## config.mk

```make
export PLATFORM = ihp-sg13g2
export DESIGN_NAME = eth_tx_arbiter
export DESIGN_NICKNAME = d
export VERILOG_FILES = /design/src/rtl/eth_tx_arbiter.sv
export SDC_FILE = /design/constraint.sdc
export NUM_CORES = 1
export LEC_CHECK = 0
export BUFFER_PORTS_ARGS = -buffer_cell sg13g2_buf_2
export CAP_MARGIN = 25
export CORE_MARGIN = 18
export CORE_UTILIZATION = 52
export CTS_CLUSTER_SIZE = 6
export DETAILED_ROUTE_END_ITERATION = 16
export PLACE_DENSITY_LB_ADDON = 0.15
export SLEW_MARGIN = 10
export SYNTH_ARGS = -nofsm -noshare
export SYNTH_HDL_FRONTEND = slang
export SYNTH_SLANG_ARGS = --single-unit
```

## constraint.sdc

```tcl
create_clock -name clk -period 1.59 [get_ports clk]
set_clock_uncertainty 0.15 [all_clocks]
set_input_delay 0.0795 -clock clk [delete_from_list [all_inputs] [get_ports clk]]
set_output_delay 0.0795 -clock clk [all_outputs]
set_load 0.1 [all_outputs]
```

## src/rtl/eth_tx_arbiter.sv

```systemverilog
// Round-robin arbiter sharing one eth_tx frame transmitter between two packet sources.
// Routes the granted source for one frame; a watchdog aborts frames that never complete.
module eth_tx_arbiter #(
    parameter int unsigned MAX_FRAME_CYCLES = 8192,
    parameter int unsigned BYTE_LEN         = 8
) (
    input  logic                clk,
    input  logic                rst,
    input  logic                req0,
    input  logic                req1,
    input  logic                src0_inclk,
    input  logic                src1_inclk,
    input  logic [BYTE_LEN-1:0] src0_in,
    input  logic [BYTE_LEN-1:0] src1_in,
    input  logic                src0_done,
    input  logic                src1_done,
    output logic                grant0,
    output logic                grant1,
    output logic                src0_readclk,
    output logic                src1_readclk,
    output logic                src0_abort,
    output logic                src1_abort,
    output logic                tx_start,
    output logic                tx_rst,
    output logic                tx_inclk,
    output logic [BYTE_LEN-1:0] tx_in,
    output logic                tx_in_done,
    input  logic                tx_upstream_readclk,
    input  logic                tx_done,
    output logic                busy
);

    localparam int unsigned     WD_W    = $clog2(MAX_FRAME_CYCLES);
    localparam logic [WD_W-1:0] WD_LAST = WD_W'(MAX_FRAME_CYCLES - 1);

    typedef enum logic [1:0] {IDLE, START, ACTIVE, ABORT} state_t;

    state_t          state_q;
    logic [1:0]      grant_q;
    logic            last_q;
    logic [WD_W-1:0] wd_q;
    logic [1:0]      pick;

    // Both requesting: the source not served last wins.
    always_comb begin
        pick = {req1, req0};
        if (req0 && req1) pick = last_q ? 2'b01 : 2'b10;
    end

    always_ff @(posedge clk) begin
        if (rst) begin
            state_q <= IDLE;
            grant_q <= '0;
            last_q  <= 1'b1;
            wd_q    <= '0;
        end else begin
            case (state_q)
                IDLE: begin
                    if (req0 || req1) begin
                        grant_q <= pick;
                        state_q <= START;
                    end
                end
                START: begin
                    wd_q    <= '0;
                    state_q <= ACTIVE;
                end
                ACTIVE: begin
                    wd_q <= wd_q + 1'b1;
                    if (tx_done) begin
                        grant_q <= '0;
                        last_q  <= grant_q[1];
                        state_q <= IDLE;
                    end else if (wd_q == WD_LAST) begin
                        state_q <= ABORT;
                    end
                end
                ABORT: begin
                    grant_q <= '0;
                    last_q  <= grant_q[1];
                    state_q <= IDLE;
                end
                default: state_q <= IDLE;
            endcase
        end
    end

    // Everything except tx_rst is forced low while rst is held, even before the state has cleared.
    logic run, active, abort_st;
    assign run      = !rst;
    assign active   = run && (state_q == ACTIVE);
    assign abort_st = run && (state_q == ABORT);

    assign grant0       = run && grant_q[0];
    assign grant1       = run && grant_q[1];
    assign tx_start     = run && (state_q == START);
    assign busy         = run && (state_q != IDLE);
    assign tx_rst       = rst || abort_st;
    assign src0_abort   = abort_st && grant_q[0];
    assign src1_abort   = abort_st && grant_q[1];
    assign src0_readclk = active && grant_q[0] && tx_upstream_readclk;
    assign src1_readclk = active && grant_q[1] && tx_upstream_readclk;
    assign tx_inclk     = active && ((grant_q[0] && src0_inclk) || (grant_q[1] && src1_inclk));
    assign tx_in_done   = active && ((grant_q[0] && src0_done) || (grant_q[1] && src1_done));

    always_comb begin
        tx_in = '0;
        if (active && grant_q[0]) tx_in = src0_in;
        else if (active && grant_q[1]) tx_in = src1_in;
    end

endmodule

```

==> flow_results.xml, run 1 <==
<?xml version="1.0" encoding="UTF-8"?>
<metrics>
  <group name="run_status">
    <metric name="status" unit="">finished clean</metric>
  </group>
  <group name="grt">
    <metric name="globalRouteTotalUtil" unit="">0.0697</metric>
    <metric name="gr-total-overflow" unit="">0</metric>
    <metric name="grt_max_degree" unit="">9</metric>
    <metric name="grt_pass1_vias" unit="">1305</metric>
    <metric name="number_of_antenna_violations_at_the_first_check_in_global_routing" unit="">0</metric>
    <metric name="grt_first_pass_wirelength" unit="um">8170</metric>
  </group>
  <group name="placement">
    <metric name="io_buffers" unit="">44</metric>
    <metric name="post-place-ws" unit="ns">0.226</metric>
    <metric name="gpl.final_weighted_congestion" unit="">0.570</metric>
    <metric name="dp_hpwl" unit="um">3940</metric>
    <metric name="placedCellCount" unit="">231</metric>
  </group>
  <group name="synth">
    <metric name="count_of_warnings_emitted_by_yosys" unit="">1</metric>
    <metric name="yosys.cell_types.count" unit="">26</metric>
    <metric name="synth.ff_latch_count" unit="">18</metric>
    <metric name="syn-instance-count" unit="">169</metric>
    <metric name="post_synth_instance_area" unit="mm2">0.00223</metric>
    <metric name="synth.avg_cell_area" unit="um2">13.2</metric>
    <metric name="synth.yosys.seq_area_share" unit="">0.396</metric>
  </group>
  <group name="worst_setup_path">
    <metric name="cp_num_buf_inv" unit="">2</metric>
    <metric name="cp_slowest_stage_delay" unit="ns">0.41</metric>
    <metric name="critPathLaunch" unit="">state_q[1]$_SDFFE_PP0P_</metric>
    <metric name="worst_setup_path_start_kind" unit="">flop</metric>
    <metric name="worstPathCellList" unit="">buf_1, o21ai_1, o21ai_1, nand4_1, dlygate4sd3_1, o21ai_1</metric>
    <metric name="cp_data_arrival_time" unit="ns">1.39</metric>
    <metric name="cp_slowest_cell" unit="">dlygate4sd3_1</metric>
    <metric name="worst_path_dominant_cell_family" unit="">buffers and inverters</metric>
    <metric name="critPathKind" unit="">reg2reg</metric>
    <metric name="critical_path_peak_fanout" unit="">8</metric>
    <metric name="worstReg2RegStart" unit="">state_q[1]$_SDFFE_PP0P_</metric>
    <metric name="crit_path_end_kind" unit="">flop</metric>
    <metric name="timing.critical_path.mode_cell" unit="">o21ai_1</metric>
    <metric name="worst_path_required_time" unit="ns">1.51</metric>
  </group>
  <group name="floorplan">
    <metric name="placement_rows" unit="">17</metric>
    <metric name="num_io_pins" unit="">45</metric>
    <metric name="die_w" unit="um">101</metric>
    <metric name="floorplan.die.height" unit="um">101</metric>
    <metric name="initial_utilization" unit="">0.535</metric>
    <metric name="placeable_area" unit="mm2">0.00416</metric>
    <metric name="tap-cell-count" unit="">0</metric>
    <metric name="die-area" unit="mm2">0.0103</metric>
  </group>
  <group name="sta">
    <metric name="tns" unit="ns">0</metric>
    <metric name="grt_setup_unrepaired" unit="">false</metric>
    <metric name="count_of_final_setup_violators" unit="">0</metric>
    <metric name="fmaxAchievable" unit="GHz">0.679</metric>
    <metric name="fanout_violations" unit="">0</metric>
    <metric name="final.setup.worst_slack" unit="ns">0.116</metric>
    <metric name="maxSlewViolCount" unit="">0</metric>
    <metric name="slew_at_the_pin_closest_to_its_max_slew_limit" unit="ns">0.288</metric>
    <metric name="report.final.hold_viol_count" unit="">0</metric>
    <metric name="layout_worst_path_cycle_share" unit="">0.927</metric>
    <metric name="relSlewSlack" unit="">0.885</metric>
    <metric name="final_period_minus_worst_setup_slack" unit="ns">1.47</metric>
  </group>
  <group name="layout">
    <metric name="areaGrowthSynthToFinish" unit="%">32.4</metric>
    <metric name="layout.nets" unit="">270</metric>
    <metric name="layout.cells.most_common" unit="">buf_2</metric>
    <metric name="post_route_cells_drive_above_1_share" unit="">0.234</metric>
    <metric name="insertedDiodeCount" unit="">0</metric>
    <metric name="post_layout_nonfiller_instances" unit="">244</metric>
    <metric name="final_cell_mix" unit="">buf_2, nand2_1, inv_1</metric>
  </group>
  <group name="hold_path">
    <metric name="hold_path_class" unit="">in2reg</metric>
    <metric name="critical_hold_path_startpoint" unit="">rst</metric>
  </group>
  <group name="drt">
    <metric name="drt-wirelength-per-cell" unit="um">20.3</metric>
    <metric name="drtPass1Iterations" unit="">4</metric>
    <metric name="metal3WireLength" unit="um">2080</metric>
    <metric name="ant_nets" unit="">0</metric>
    <metric name="detail_route.iter0.violations" unit="">126</metric>
    <metric name="routedLengthmetal2" unit="um">2640</metric>
    <metric name="routed_wirelength" unit="um">4950</metric>
    <metric name="route.detailed.vias_per_inst" unit="">5.45</metric>
    <metric name="dr_total_vias" unit="">1331</metric>
    <metric name="wl_metal4" unit="um">228</metric>
    <metric name="drc" unit="">0</metric>
  </group>
  <group name="power_and_ir_drop">
    <metric name="leakage" unit="nW">91.1</metric>
    <metric name="irDropWorstVdd" unit="mV">2.32</metric>
    <metric name="power_density_of_the_placed_cells" unit="mW/mm2">319</metric>
  </group>
  <group name="clocking">
    <metric name="worst_skew_late_latency" unit="ns">0.19</metric>
    <metric name="cts.path.max_buffers" unit="">2</metric>
    <metric name="cts-buffers-inserted" unit="">5</metric>
    <metric name="cts.root.buffer_cell" unit="">buf_2</metric>
    <metric name="tritoncts" unit="">built</metric>
    <metric name="h_tree_levels" unit="">2</metric>
    <metric name="cts_clk_pin_slew_worst_paths" unit="ns">0.06</metric>
    <metric name="clock_sink_count" unit="">18</metric>
  </group>
  <group name="run">
    <metric name="number_of_maximum_capacitance_constraint_violations" unit="">0</metric>
  </group>
</metrics>
tightest hold or removal path, delay by kind of cell:
family	cells	cell delay [ns]
buffers and inverters	2	0.25
AO/OA/AOI/OAI	1	0.05
power breakdown:
group,total (mW),internal (mW),switching (mW)
clock,0.169,0.0663,0.103
combinational,0.144,0.0530,0.0905
sequential,0.628,0.620,0.00739
kinds of logic (layout without fill, tap and decap cells):
family          Yosys count  count (layout)  synth area share
flops                    18              18             0.396
simple gates             84              84             0.327
compound gates           32              32             0.137
other cells               1              18           0.00326
buf+inv                  26              84            0.0709
mux                       7               7            0.0595
xor+xnor                  1               1           0.00652
layout make-up:
type | count | area (um2)
Clock buffer | 5 | 45.4
Clock inverter | 2 | 10.9
Fill cell | 212 | 1220
Inverter | 19 | 103
Multi-Input combinational cell | 124 | 1190
Sequential cell | 18 | 882
Tie cell | 18 | 131
Timing Repair Buffer | 58 | 590
repair_timing:
action,4_1_cts,5_1_grt
gates resized for setup,2,7
hold endpoints to repair,6,0
hold buffers,5,0
setup buffers,0,1
endpoints found under the setup margin,2,8
cell usage after synthesis, drive strengths merged:
cell,n,area (um2)
a21o,3,38.1
a21oi,9,81.6
a22oi,2,21.7
and2,4,36.3
and3,1,12.7
buf,7,54.4
dfrbpq,18,882
inv,19,103
mux2,7,132
nand2,25,181
nand2b,9,92.5
nand3,3,27.2
nand3b,3,38.1
nand4,5,54.4
nor2,19,138
nor2b,4,36.3
nor3,7,70.8
nor4,2,21.8
o21ai,18,163
or2,2,18.1
tiehi,1,7.26
xnor2,1,14.5
per-stage QoR:
stage	hold slack [ns]	util	instance area (um2)	total power, mW
global route	0.0872	0.708	2950	0.978
floorplan	0.0302	-	2350	0.727
detailed placement	0.125	0.662	2760	0.771
global placement	0.123	0.662	2760	0.768
finish	0.0709	0.708	2950	0.940
CTS	0.0682	0.698	2900	0.943
sequential cells by signal, summed over array words and instances (netlist names):
register	flops
wd_q	13
grant_q	2
state_q	2
last_q	1
layer usage:
metal   up-vias  track usage  share of wire
Metal5        -            0              0
Metal4        0            0          0.046
Metal2      581        0.186           0.53
Metal3       52        0.104           0.42
Metal1      698            -              -
path summary, 6_finish.rpt:
path                            cells after the start                 endpoint  slack (ns)
worst max-delay path                                6  grant_q[1]$_SDFFE_PP0P_        0.12
worst min register to register                      2      last_q$_SDFFE_PP1P_        0.19
worst min-delay path                                3     wd_q[8]$_SDFFE_PP0P_        0.07
worst max register to register                      6  grant_q[1]$_SDFFE_PP0P_        0.12
Note: power is estimated with default switching activity, not from simulation.
==> run 2: changes to the inputs <==
--- a/config.mk
+++ b/config.mk
@@ -5,13 +5,15 @@
 export SDC_FILE = /design/constraint.sdc
 export NUM_CORES = 1
 export LEC_CHECK = 0
+export ABC_AREA = 1
 export BUFFER_PORTS_ARGS = -buffer_cell sg13g2_buf_2
 export CAP_MARGIN = 25
 export CORE_MARGIN = 18
-export CORE_UTILIZATION = 52
+export CORE_UTILIZATION = 50
 export CTS_CLUSTER_SIZE = 6
 export DETAILED_ROUTE_END_ITERATION = 16
 export PLACE_DENSITY_LB_ADDON = 0.15
+export REMOVE_ABC_BUFFERS = 1
 export SLEW_MARGIN = 10
 export SYNTH_ARGS = -nofsm -noshare
 export SYNTH_HDL_FRONTEND = slang
==> run 2 against run 1 <==
Compared with the run above:
- maximum frequency increased by 0.86%
- critical path depth increased by 2
- via count decreased by 7.2%
- critical endpoint is now tx_in[4]
- design area decreased by 5.6%
- combinational power increased by 18%
- register-to-register slack improved by 0.09 ns
- final cell count decreased by 2.9%
- first-iteration DRC count decreased by 14%
==> flow_results.xml, run 2 <==
<?xml version="1.0" encoding="UTF-8"?>
<metrics>
  <group name="synth">
    <metric name="synth_top_cell_area_share" unit="">0.435</metric>
    <metric name="share_of_the_synthesized_area_in_compound_gates_ao_oa_aoi_oai" unit="">0.147</metric>
    <metric name="syn-instance-count" unit="">161</metric>
    <metric name="synth_top_flop_cell" unit="">dfrbpq_1</metric>
    <metric name="synth.ff_latch_count" unit="">18</metric>
    <metric name="count_of_warnings_emitted_by_yosys" unit="">1</metric>
    <metric name="synth-xor-area-share" unit="">0</metric>
    <metric name="synth_top_cells_by_area" unit="">dfrbpq_1, nand2_1, a21oi_1</metric>
    <metric name="synth.avg_cell_area" unit="um2">12.6</metric>
    <metric name="yosys.cell_types.count" unit="">21</metric>
    <metric name="synth.yosys.seq_area_share" unit="">0.435</metric>
    <metric name="yosysTopAreaCell" unit="">dfrbpq_1</metric>
    <metric name="synth.mux.area_fraction" unit="">0</metric>
    <metric name="synth_commonest_cells" unit="">nand2_1, inv_1, dfrbpq_1, a21oi_1, nor2_1</metric>
    <metric name="synth_comb_area_leader" unit="">simple AND/OR/NAND/NOR gates</metric>
    <metric name="post_synth_instance_area" unit="mm2">0.00202</metric>
    <metric name="most_repeated_cell_in_the_gate_level_netlist_after_synthesis" unit="">nand2_1</metric>
    <metric name="synth_simple_gate_area_frac" unit="">0.323</metric>
  </group>
  <group name="clocking">
    <metric name="h_tree_levels" unit="">2</metric>
    <metric name="worst_skew_late_latency" unit="ns">0.19</metric>
    <metric name="clock_sink_count" unit="">18</metric>
    <metric name="cts.path.max_buffers" unit="">2</metric>
    <metric name="cts_clk_pin_slew_worst_paths" unit="ns">0.06</metric>
    <metric name="cts-buffers-inserted" unit="">5</metric>
    <metric name="tritoncts" unit="">built</metric>
    <metric name="cts.root.buffer_cell" unit="">buf_2</metric>
  </group>
  <group name="sta">
    <metric name="layout_worst_path_cycle_share" unit="">0.919</metric>
    <metric name="final.setup.worst_slack" unit="ns">0.129</metric>
    <metric name="slew_at_the_pin_closest_to_its_max_slew_limit" unit="ns">0.222</metric>
    <metric name="fmaxAchievable" unit="GHz">0.684</metric>
    <metric name="report.final.hold_viol_count" unit="">0</metric>
    <metric name="timing.hold.ws" unit="ns">0.0260</metric>
    <metric name="tns" unit="ns">0</metric>
    <metric name="maxSlewViolCount" unit="">0</metric>
    <metric name="count_of_final_setup_violators" unit="">0</metric>
    <metric name="fanout_violations" unit="">0</metric>
    <metric name="relSlewSlack" unit="">0.911</metric>
    <metric name="grt_setup_unrepaired" unit="">false</metric>
    <metric name="final_period_minus_worst_setup_slack" unit="ns">1.46</metric>
  </group>
  <group name="run">
    <metric name="number_of_maximum_capacitance_constraint_violations" unit="">0</metric>
  </group>
  <group name="floorplan">
    <metric name="placement_rows" unit="">16</metric>
    <metric name="tap-cell-count" unit="">0</metric>
    <metric name="initial_utilization" unit="">0.528</metric>
    <metric name="floorplan.die.height" unit="um">99.6</metric>
    <metric name="num_io_pins" unit="">45</metric>
    <metric name="placeable_area" unit="mm2">0.00383</metric>
    <metric name="die-area" unit="mm2">0.00993</metric>
    <metric name="die_w" unit="um">99.6</metric>
  </group>
  <group name="worst_setup_path">
    <metric name="worst_path_required_time" unit="ns">1.36</metric>
    <metric name="worstPathCellList" unit="">inv_4, nor2_2, nand2_1, inv_1, buf_2, nand3_1, o21ai_1, buf_8</metric>
    <metric name="crit_path_end_kind" unit="">output port</metric>
    <metric name="cp_num_buf_inv" unit="">4</metric>
    <metric name="worst_path_dominant_cell_family" unit="">buffers and inverters</metric>
    <metric name="critPathKind" unit="">reg2out</metric>
    <metric name="cp_slowest_stage_delay" unit="ns">0.24</metric>
    <metric name="cp_data_arrival_time" unit="ns">1.23</metric>
    <metric name="cp_slowest_cell" unit="">dfrbpq_2</metric>
    <metric name="worst_setup_path_start_kind" unit="">flop</metric>
    <metric name="r2r_setup_slack" unit="ns">0.21</metric>
    <metric name="critical_path_peak_fanout" unit="">8</metric>
  </group>
  <group name="placement">
    <metric name="placed_area" unit="mm2">0.00257</metric>
    <metric name="post-place-ws" unit="ns">0.159</metric>
    <metric name="dp_hpwl" unit="um">3780</metric>
    <metric name="gpl.final_weighted_congestion" unit="">0.439</metric>
    <metric name="io_buffers" unit="">44</metric>
  </group>
  <group name="power_and_ir_drop">
    <metric name="share_clk_of_total_power" unit="">0.171</metric>
    <metric name="leakage" unit="nW">81.8</metric>
    <metric name="share_seq_of_total_power" unit="">0.655</metric>
    <metric name="switching_share" unit="">0.234</metric>
    <metric name="irDropWorstVdd" unit="mV">2.56</metric>
    <metric name="power_density_of_the_placed_cells" unit="mW/mm2">351</metric>
    <metric name="power_switching" unit="mW">0.228</metric>
    <metric name="cell_internal_pwr" unit="mW">0.748</metric>
    <metric name="combinational_share_of_power" unit="">0.174</metric>
  </group>
  <group name="drt">
    <metric name="detail_route.iter0.violations" unit="">108</metric>
    <metric name="drc" unit="">0</metric>
    <metric name="drtPass1Iterations" unit="">4</metric>
    <metric name="drt-wirelength-per-cell" unit="um">19.9</metric>
    <metric name="ant_nets" unit="">0</metric>
    <metric name="routed_wirelength" unit="um">4730</metric>
    <metric name="route.detailed.vias_per_inst" unit="">5.21</metric>
    <metric name="dr_total_vias" unit="">1235</metric>
  </group>
  <group name="grt">
    <metric name="gr-total-overflow" unit="">0</metric>
    <metric name="grt_pass1_vias" unit="">1137</metric>
    <metric name="grt_first_pass_wirelength" unit="um">7180</metric>
    <metric name="globalRouteTotalUtil" unit="">0.0689</metric>
    <metric name="number_of_antenna_violations_at_the_first_check_in_global_routing" unit="">0</metric>
    <metric name="grt_max_degree" unit="">9</metric>
  </group>
  <group name="layout">
    <metric name="finalInstanceArea" unit="mm2">0.00278</metric>
    <metric name="areaGrowthSynthToFinish" unit="%">37.5</metric>
    <metric name="max_flop_register" unit="">wd_q</metric>
    <metric name="layout.nets" unit="">263</metric>
    <metric name="insertedDiodeCount" unit="">0</metric>
    <metric name="final_cell_mix" unit="">buf_2, inv_1, nand2_1</metric>
    <metric name="layout.cells.most_common" unit="">buf_2</metric>
    <metric name="largest_registers" unit="">wd_q (13), grant_q (2), state_q (2)</metric>
    <metric name="post_route_cells_drive_above_1_share" unit="">0.236</metric>
    <metric name="largest_register_ffs" unit="">13</metric>
    <metric name="final_core_utilization" unit="">0.726</metric>
  </group>
  <group name="hold_path">
    <metric name="hold_path_class" unit="">in2reg</metric>
  </group>
  <group name="run_status">
    <metric name="status" unit="">finished clean</metric>
  </group>
</metrics>
run 2: cell count changes in the layout (fill, tap and decap cells not counted), moves of 4 or more:
cell      change
buf_8         +6
mux2_1        -4
inv_1         +6
o21ai_1       -4
a21oi_1       +7
nand3_1      +12
nand4_1       -4
nand2b_1      -5
buf_4         -6
run 2: final cells by class:
class,instances,area (um2)
Clock buffer,5,45.4
Clock inverter,2,10.9
Fill cell,192,1050
Inverter,27,154
Multi-Input combinational cell,111,953
Sequential cell,18,884
Tie cell,18,131
Timing Repair Buffer,56,606
run 2: stage by stage:
step	std cells	power, mW
after detailed placement	225	0.807
after CTS	234	0.973
after global placement	225	0.804
final	237	0.977
after floorplan	174	0.752
after global routing	237	1.01
run 2: final timing paths:
| kind | start | endpoint | cells past startpoint |
|---|---|---|---|
| setup reg to reg | state_q[1]$_SDFFE_PP0P_ | wd_q[12]$_SDFFE_PP0P_ | 9 |
| hold / removal | req1 | grant_q[1]$_SDFFE_PP0P_ | 5 |
| hold reg to reg | wd_q[7]$_SDFFE_PP0P_ | wd_q[7]$_SDFFE_PP0P_ | 1 |
| setup / recovery | state_q[1]$_SDFFE_PP0P_ | tx_in[4] | 8 |
run 2: power by group through the flow:
stage | Combinational, mW | Sequential, mW | Clock (mW)
after detailed placement | 0.158 | 0.649 | 0
after CTS | 0.166 | 0.639 | 0.169
after global routing | 0.185 | 0.640 | 0.190
final | 0.170 | 0.640 | 0.167
after global placement | 0.156 | 0.647 | 0
after floorplan | 0.106 | 0.646 | 0
run 2: logic make-up (layout without fill, tap and decap cells):
logic type      after synthesis  count (layout)
compound gates               32              32
other cells                   1              18
simple gates                 79              79
flops                        18              18
buf+inv                      31              90
run 2: metal layers:
metal,GRT usage,share of wire,vias up,wire [um]
Metal1,-,-,668,-
Metal2,0.207,0.61,529,2880
Metal3,0.0843,0.34,38,1620
Metal4,0,0.047,0,220
Metal5,0,0,-,0
run 2: what timing repair did:
action,in CTS,in global routing
hold endpoints to repair,2,0
hold buffers,2,0
cloned,0,0
pin swaps,0,2
setup buffers,0,3
setup endpoints to repair,8,9
gates resized for setup,14,3
run 2: worst min-delay path, cell delays in order:
cell     delay, ns
buf_2         0.07
nand2_1       0.04
a21oi_1       0.03
o21ai_1       0.09
a21oi_1       0.03
==> run 3: changes to the inputs <==
--- a/config.mk
+++ b/config.mk
@@ -8,10 +8,10 @@
 export ABC_AREA = 1
 export BUFFER_PORTS_ARGS = -buffer_cell sg13g2_buf_2
 export CAP_MARGIN = 25
-export CORE_MARGIN = 18
-export CORE_UTILIZATION = 50
+export CORE_AREA = 18 18 81 84
 export CTS_CLUSTER_SIZE = 6
 export DETAILED_ROUTE_END_ITERATION = 16
+export DIE_AREA = 0 0 99 102
 export PLACE_DENSITY_LB_ADDON = 0.15
 export REMOVE_ABC_BUFFERS = 1
 export SLEW_MARGIN = 10
==> constraint.sdc (replaced) <==
create_clock -name clk -period 1.7 [get_ports clk]
set_clock_uncertainty 0.15 [all_clocks]
set_input_delay 0.085 -clock clk [delete_from_list [all_inputs] [get_ports clk]]
set_output_delay 0.085 -clock clk [all_outputs]
set_load 0.1 [all_outputs]
==> run 3 against run 2 <==
Compared with the run above:
- count of clock-buffer cells in the layout is the same
- die area rose by 1.7%
- design area fell by 2.3%
- sequential cell count unchanged
- core utilization down 4.8 points
- worst setup slack better by 0.030 ns
- via count fell by 0.97%
- final cell count fell by 1.3%
- clock power is 8% lower
- register-to-register slack better by 0.17 ns
- first-iteration DRC count fell by 14%
- sequential share of layout area increased by 0.74 points
- largest cell class unchanged
- highest routed layer unchanged
==> flow_results.xml, run 3 (same netlist as run 2, synthesis figures left out) <==
<?xml version="1.0" encoding="UTF-8"?>
<metrics>
  <group name="run_status">
    <metric name="status" unit="">finished clean</metric>
  </group>
  <group name="clocking">
    <metric name="worst_skew_late_latency" unit="ns">0.20</metric>
    <metric name="cts.root.buffer_cell" unit="">buf_2</metric>
    <metric name="h_tree_levels" unit="">2</metric>
    <metric name="clock_sink_count" unit="">18</metric>
    <metric name="cts_clk_pin_slew_worst_paths" unit="ns">0.05</metric>
    <metric name="cts.path.max_buffers" unit="">2</metric>
    <metric name="cts-buffers-inserted" unit="">5</metric>
    <metric name="tritoncts" unit="">built</metric>
  </group>
  <group name="sta">
    <metric name="count_of_final_setup_violators" unit="">0</metric>
    <metric name="fanout_violations" unit="">0</metric>
    <metric name="fmaxAchievable" unit="GHz">0.649</metric>
    <metric name="slew_at_the_pin_closest_to_its_max_slew_limit" unit="ns">0.219</metric>
    <metric name="report.final.hold_viol_count" unit="">0</metric>
    <metric name="final_period_minus_worst_setup_slack" unit="ns">1.54</metric>
    <metric name="tns" unit="ns">0</metric>
    <metric name="layout_worst_path_cycle_share" unit="">0.907</metric>
    <metric name="maxSlewViolCount" unit="">0</metric>
    <metric name="relSlewSlack" unit="">0.913</metric>
    <metric name="grt_setup_unrepaired" unit="">false</metric>
    <metric name="timing.hold.ws" unit="ns">0.0438</metric>
  </group>
  <group name="drt">
    <metric name="dr_total_vias" unit="">1223</metric>
    <metric name="drt-wirelength-per-cell" unit="um">19.4</metric>
    <metric name="drtPass1Iterations" unit="">4</metric>
    <metric name="route.detailed.vias_per_inst" unit="">5.23</metric>
    <metric name="drc" unit="">0</metric>
    <metric name="routed_wirelength" unit="um">4530</metric>
    <metric name="detail_route.iter0.violations" unit="">93</metric>
    <metric name="ant_nets" unit="">0</metric>
  </group>
  <group name="floorplan">
    <metric name="die-area" unit="mm2">0.0101</metric>
    <metric name="tap-cell-count" unit="">0</metric>
    <metric name="floorplan.die.height" unit="um">102</metric>
    <metric name="placement_rows" unit="">17</metric>
    <metric name="num_io_pins" unit="">45</metric>
    <metric name="die_w" unit="um">99</metric>
    <metric name="placeable_area" unit="mm2">0.00401</metric>
    <metric name="initial_utilization" unit="">0.505</metric>
  </group>
  <group name="layout">
    <metric name="final_cell_mix" unit="">buf_2, inv_1, nand2_1</metric>
    <metric name="layout.nets" unit="">260</metric>
    <metric name="post_layout_nonfiller_instances" unit="">234</metric>
    <metric name="areaGrowthSynthToFinish" unit="%">34.3</metric>
    <metric name="insertedDiodeCount" unit="">0</metric>
    <metric name="layout.cells.most_common" unit="">buf_2</metric>
    <metric name="largest_registers" unit="">wd_q (13), grant_q (2), state_q (2)</metric>
    <metric name="post_route_cells_drive_above_1_share" unit="">0.231</metric>
    <metric name="max_flop_register" unit="">wd_q</metric>
    <metric name="final_core_utilization" unit="">0.678</metric>
    <metric name="largest_register_ffs" unit="">13</metric>
    <metric name="fillers" unit="">232</metric>
  </group>
  <group name="worst_setup_path">
    <metric name="critPathKind" unit="">reg2out</metric>
    <metric name="r2r_setup_slack" unit="ns">0.38</metric>
    <metric name="cp_slowest_cell" unit="">dfrbpq_2</metric>
    <metric name="rr_worst_depth" unit="">8</metric>
    <metric name="worst_r2r_endpoint" unit="">wd_q[12]$_SDFFE_PP0P_</metric>
    <metric name="worst_setup_path_start_kind" unit="">flop</metric>
    <metric name="cp_slowest_stage_delay" unit="ns">0.23</metric>
    <metric name="worstReg2RegStart" unit="">state_q[1]$_SDFFE_PP0P_</metric>
    <metric name="worst_path_required_time" unit="ns">1.46</metric>
    <metric name="cp_data_arrival_time" unit="ns">1.31</metric>
    <metric name="critical_path_peak_fanout" unit="">8</metric>
    <metric name="worstPathCellList" unit="">inv_4, nor2_2, nand2_1, inv_1, buf_1, nand3_1, o21ai_1, buf_8</metric>
    <metric name="crit_path_end_kind" unit="">output port</metric>
  </group>
  <group name="hold_path">
    <metric name="worst_case_hold_path_end_point" unit="">grant_q[1]$_SDFFE_PP0P_</metric>
    <metric name="hold_critical_path_depth" unit="">5</metric>
    <metric name="critical_hold_path_startpoint" unit="">req1</metric>
    <metric name="hold_path_class" unit="">in2reg</metric>
  </group>
  <group name="grt">
    <metric name="grt_pass1_vias" unit="">1168</metric>
    <metric name="number_of_antenna_violations_at_the_first_check_in_global_routing" unit="">0</metric>
    <metric name="grt_first_pass_wirelength" unit="um">6960</metric>
    <metric name="gr-total-overflow" unit="">0</metric>
    <metric name="globalRouteTotalUtil" unit="">0.0645</metric>
    <metric name="grt_max_degree" unit="">9</metric>
  </group>
  <group name="power_and_ir_drop">
    <metric name="finalPower" unit="mW">0.908</metric>
    <metric name="irDropWorstVdd" unit="mV">5.08</metric>
    <metric name="power_density_of_the_placed_cells" unit="mW/mm2">334</metric>
    <metric name="leakage" unit="nW">90.1</metric>
  </group>
  <group name="placement">
    <metric name="io_buffers" unit="">44</metric>
    <metric name="dp_hpwl" unit="um">3640</metric>
    <metric name="gpl.final_weighted_congestion" unit="">0.436</metric>
    <metric name="placedCellCount" unit="">225</metric>
  </group>
  <group name="run">
    <metric name="number_of_maximum_capacitance_constraint_violations" unit="">0</metric>
  </group>
</metrics>
==> run 3: cell types whose count changed in the layout (fill, tap and decap cells not counted), sizes merged <==
cell  delta
buf      -3
==> run 3: area by class of cell <==
type / instances / area (um2) / share of cell area
clock buffer: 5 / 45.4 / 0.0167
clock inverter: 2 / 10.9 / 0.00400
inverter: 27 / 154 / 0.0567
multi-input combinational: 111 / 953 / 0.350
sequential: 18 / 884 / 0.325
tie: 18 / 131 / 0.0480
timing repair buffer: 53 / 543 / 0.199
==> run 3: critical path: cells and delay by family, from the launching register on <==
| kind | cells | cell delay [ns] |
|---|---|---|
| flip-flops | 1 | 0.23 |
| AO/OA/AOI/OAI | 1 | 0.10 |
| buffers and inverters | 4 | 0.44 |
| AND/OR/NAND/NOR | 3 | 0.34 |
==> run 3: worst max path at each step <==
stage	start	end	slack [ns]	depth (start not counted)
4_1_cts	state_q[1]$_SDFFE_PP0P_	tx_in[3]	0.05	8
2_1_floorplan	grant_q[0]$_SDFFE_PP0P_	tx_in[0]	-0.74	4
3_3_place_gp	state_q[1]$_SDFFE_PP0P_	tx_in[4]	0.37	8
5_1_grt	state_q[1]$_SDFFE_PP0P_	tx_in[6]	0.02	8
3_5_place_dp	state_q[1]$_SDFFE_PP0P_	tx_in[3]	0.27	8
6_report	state_q[1]$_SDFFE_PP0P_	tx_in[3]	0.16	8
==> run 3: what timing repair did <==
item                       in CTS  in global routing
hold endpoints to repair        2                  0
gates resized for setup         0                 10
setup endpoints to repair       0                  7
setup buffers                   0                  0
hold buffers                    2                  0
==> run 3: routing by layer <==
metal   part of all wire  track usage  wire [um]
Metal2              0.59        0.172       2680
Metal3              0.37       0.0940       1680
Metal4             0.037            0        168
Metal5                 0            0          0
==> run 3: where the power goes <==
group / switching (mW) / internal [mW]
combinational: 0.109 / 0.0464
clock: 0.0926 / 0.0618
sequential: 0.00956 / 0.588
total: 0.211 / 0.697
==> run 3: metrics by stage <==
stage	cell area, um2	setup slack [ns]
floorplan	2120	-0.737
global placement	2570	0.374
detailed placement	2570	0.272
CTS	2660	0.0468
global route	2720	0.0237
finish	2720	0.159
